## src/rtl/piso_shift_tx.sv

```systemverilog
// Parallel-in serial-out transmitter with a valid/ready load port and frame start/done strobes.
// Define PISO_PARITY_EN to append an even-parity bit after the last data bit of every frame.
`timescale 1ns/1ps
module piso_shift_tx #(
   parameter int   WIDTH      = 4,
   parameter int   MSB_FIRST  = 1,
   parameter logic IDLE_LEVEL = 1'b0
) (
   input  logic             clk,
   input  logic             rst,
   input  logic [WIDTH-1:0] par_in,
   input  logic             load_valid,
   output logic             load_ready,
   output logic             serial_out,
   output logic             serial_valid,
   output logic             frame_start,
   output logic             frame_done
);

   localparam int CW = $clog2(WIDTH);
   localparam logic [CW-1:0] LAST = CW'(WIDTH - 1);

`ifdef PISO_PARITY_EN
   typedef enum logic [1:0] {IDLE, SHIFT, PARITY} state_e;
`else
   typedef enum logic [1:0] {IDLE, SHIFT} state_e;
`endif

   state_e           state_q, state_d;
   logic [WIDTH-1:0] shift_q, shift_d;
   logic [CW-1:0]    cnt_q, cnt_d;
   logic             serialOut_q, serialOut_d;
   logic             lastData;
   logic             finalCycle;
   logic             accept;
`ifdef PISO_PARITY_EN
   logic             parity_q, parity_d;
`endif

   function automatic logic headBit(input logic [WIDTH-1:0] w);
      return (MSB_FIRST != 0) ? w[WIDTH-1] : w[0];
   endfunction

   // Remaining bits after the head, aligned so the next one is again at the head position.
   function automatic logic [WIDTH-1:0] tailBits(input logic [WIDTH-1:0] w);
      return (MSB_FIRST != 0) ? {w[WIDTH-2:0], 1'b0} : {1'b0, w[WIDTH-1:1]};
   endfunction

   assign lastData = (state_q == SHIFT) && (cnt_q == LAST);
`ifdef PISO_PARITY_EN
   assign finalCycle = (state_q == PARITY);
`else
   assign finalCycle = lastData;
`endif

   assign load_ready   = (state_q == IDLE) || finalCycle;
   assign accept       = load_valid && load_ready;
   assign serial_out   = serialOut_q;
   assign serial_valid = (state_q != IDLE);
   assign frame_start  = (state_q == SHIFT) && (cnt_q == '0);
   assign frame_done   = finalCycle;

   // Next-state: an accept always wins, which is what makes back-to-back frames gapless.
   always_comb begin
      state_d     = state_q;
      shift_d     = shift_q;
      cnt_d       = cnt_q;
      serialOut_d = serialOut_q;
`ifdef PISO_PARITY_EN
      parity_d    = parity_q;
`endif
      if (accept) begin
         state_d     = SHIFT;
         shift_d     = tailBits(par_in);
         cnt_d       = '0;
         serialOut_d = headBit(par_in);
`ifdef PISO_PARITY_EN
         parity_d    = ^par_in;
`endif
      end else if ((state_q == SHIFT) && !lastData) begin
         cnt_d       = cnt_q + CW'(1);
         shift_d     = tailBits(shift_q);
         serialOut_d = headBit(shift_q);
      end else if (lastData) begin
`ifdef PISO_PARITY_EN
         state_d     = PARITY;
         serialOut_d = parity_q;
`else
         state_d     = IDLE;
         serialOut_d = IDLE_LEVEL;
`endif
      end
`ifdef PISO_PARITY_EN
      else if (state_q == PARITY) begin
         state_d     = IDLE;
         serialOut_d = IDLE_LEVEL;
      end
`endif
   end

   always_ff @(posedge clk) begin
      if (rst) begin
         state_q     <= IDLE;
         shift_q     <= '0;
         cnt_q       <= '0;
         serialOut_q <= IDLE_LEVEL;
`ifdef PISO_PARITY_EN
         parity_q    <= 1'b0;
`endif
      end else begin
         state_q     <= state_d;
         shift_q     <= shift_d;
         cnt_q       <= cnt_d;
         serialOut_q <= serialOut_d;
`ifdef PISO_PARITY_EN
         parity_q    <= parity_d;
`endif
      end
   end

endmodule

```

## config.mk

```make
export PLATFORM = ihp-sg13g2
export DESIGN_NAME = piso_shift_tx
export DESIGN_NICKNAME = d
export VERILOG_FILES = /design/src/rtl/piso_shift_tx.sv
export SDC_FILE = /design/constraint.sdc
export NUM_CORES = 1
export LEC_CHECK = 0
export BUFFER_PORTS_ARGS = -buffer_cell sg13g2_buf_2
export CORE_AREA = 24 24 87 90
export DETAILED_ROUTE_END_ITERATION = 10
export DIE_AREA = 0 0 111 114
export PLACE_DENSITY_LB_ADDON = 0.2
export SLEW_MARGIN = 20
export SYNTH_ARGS = -nofsm -noshare
export SYNTH_HDL_FRONTEND = slang
export SYNTH_SLANG_ARGS = --single-unit
```

## constraint.sdc

```tcl
create_clock -name clk -period 1.9 [get_ports clk]
set_input_delay 0 -clock clk [delete_from_list [all_inputs] [get_ports clk]]
set_output_delay 0 -clock clk [all_outputs]
set_load 0.01 [all_outputs]
```

==> reports/metrics.csv <==
stage,metric,value,unit
final_layout,area_delta_synth_final,19.8,%
setup_path,critPathMaxStageDelay,0.25,ns
sta,setup_tns,0,ns
global_routing,grt.total_usage,0.0182,
clock_network,cts_setup_buffers,0,
power,vdd_drop_max,1.22,mV
sta,setup_viol_count_final,0,
setup_path,crit_path_cell_trace,buf_1 > inv_1 > nor3_1 > nor4_2,
clock_network,hold_buffers,0,
die,row_count,16,
power,cellPowerDensity,370,nW/um2
clock_network,cts-root-buf,buf_2,
sta,final.min_clock_period,0.815,ns
sta,tightest_slew,0.159,ns
setup_path,cp_slowest_cell,dfrbpq_1,
setup_path,worstSetupStartpointType,register,
setup_path,critPathMaxFanout,7,
min_path,hold_class,input port to register,
run_status,status,"finished, final reports clean",
setup_path,critPathArrivalTime,0.86,ns
synthesis,syn_avg_cell_area,17.2,um2
die,die_y,114,um
clock_network,ctsResizeCount,0,
global_routing,grt-ovfl-total,0,
route,via_count,340,
final_layout,layout.cells.most_common,buf_2,
global_routing,grt_pass1_wl,2380,um
clock_network,clk_latency,0.15,ns
final_layout,finish.utilization,0.228,
power,total_leakage_power,0.182,uW
synthesis,ys_seq_area_frac,0.475,
final_layout,nNetsFinal,71,
setup_path,required,1.94,ns
synthesis,synth_top_flop_cell,dfrbpq_1,
synthesis,synth_seq_cells,7,
final_layout,fillers,285,
die,fp.dieArea,12700,um2
route,drc,0,
synthesis,yosys_warnings,1,
sta,hold_viol,0,
final_layout,mostFrequentLayoutCells,"14 x buf_2, 7 x dfrbpq_1, 7 x tiehi",
placement,hpwl,1170,um
route,first_iter_violations,19,
sta,skew,0.00248,ns
sta,drv_slew,0,
final_layout,final_cells,63,
route,antenna_left,0,
setup_path,path_class,register to register,
route,vias_per_cell,5.40,
placement,dpl_cell_area,833,um2
final_layout,layout-drive-gt1-share,0.286,
clock_network,clkTransAtPathRegs,0.05,ns
die,ios,12,
placement,dp_cells,59,
die,start_util,0.190,
job,max_cap_viol_count,0,
clock_network,clockBufferDepth,2,
route,dr.pass1.iters,2,
die,n_tap_cell,0,
sta,period_share,0.429,
synthesis,ys_types,19,
global_routing,grt_max_degree,9,
sta,fanout_violations,0,
final_layout,diodes,0,
placement,gp_congestion,0.495,
clock_network,tritoncts,built,
global_routing,grt_antenna_before_repair,0,
global_routing,grt_pass1_vias,367,
synthesis,synthCells,42,
route,wirelength,1500,um
setup_path,end_kind,register,
placement,port_buffers,11,
clock_network,htree_num_levels,1,
sta,max_freq,1230,MHz
die,coreArea,3800,um2
sta,slew_headroom,0.937,
route,wl_per_cell,23.8,um
sta,grt_setup_unrepaired,false,
die,die_w,111,um
synthesis,netlist_area,722,um2
clock_network,clkSinkCount,7,
clock_network,cts_made_buffers,3,
final_layout,stdcell_area,865,um2
==> Yosys cell counts, types with 2 or more instances <==
master | instances | area (um2)
nor3_1 | 6 | 54.4
nand2_1 | 3 | 21.8
a21oi_1 | 3 | 27.2
dfrbpq_1 | 7 | 343
and3_1 | 2 | 25.4
a221oi_1 | 3 | 43.5
buf_8 | 2 | 47.2
nand2b_1 | 4 | 36.3
nor2b_1 | 2 | 18.1
==> worst paths after layout <==
kind / cells past startpoint / from / to / slack [ns]
setup / recovery: 4 / state_q[0] / serial_out / 1.09
hold / removal: 2 / rst / state_q[0] / 0.03
setup reg to reg: 4 / state_q[0] / serial_out / 1.09
hold reg to reg: 2 / shift_q[1] / shift_q[1] / 0.32
==> kinds of logic (layout without fill, tap and decap cells) <==
family,Yosys count,after routing,synth area share
simple gates,23,23,0.319
compound gates,7,7,0.113
flops,7,7,0.475
buf+inv,4,19,0.0829
other cells,1,7,0.0101
==> flip-flops by register name, indices dropped and copies added, names as in the netlist <==
register and cells:
cnt_q 2, state_q 1, serial_out 1, shift_q 3
==> final cells by class <==
| type | instances | area, um2 | share of cell area |
|---|---|---|---|
| Clock buffer | 3 | 27.2 | 0.0314 |
| Clock inverter | 1 | 5.44 | 0.00629 |
| Inverter | 2 | 12.7 | 0.0147 |
| Multi-Input combinational cell | 30 | 312 | 0.361 |
| Sequential cell | 7 | 343 | 0.396 |
| Tie cell | 7 | 50.8 | 0.0587 |
| Timing Repair Buffer | 13 | 114 | 0.132 |
==> critical path: cells and delay by family (launching register included) <==
kind	cells	cell delay, ns
AND/OR/NAND/NOR	2	0.20
flip-flops	1	0.25
buffers and inverters	2	0.26
==> routing by layer <==
layer	wire length, um	GRT usage	up-vias
Metal3	671	0.0301	0
Metal1	-	-	188
Metal2	830	0.0447	152
Metal5	0	0	-
Metal4	0	0	0
==> per-stage QoR <==
step | setup slack, ns | power, uW | hold slack, ns
global route | 0.983 | 339 | 0.0352
CTS | 1.08 | 326 | 0.0279
global placement | 1.12 | 254 | 0.198
floorplan | 1.26 | 243 | 0.0527
detailed placement | 1.09 | 254 | 0.199
finish | 1.09 | 320 | 0.0343
==> where the power goes <==
group | internal (uW) | total [uW] | switching (uW)
registers | 210 | 215 | 5.38
clock network | 32.8 | 69.7 | 36.7
logic | 16.9 | 35.0 | 18.1
No activity file was read; power rests on OpenSTA's default activity.
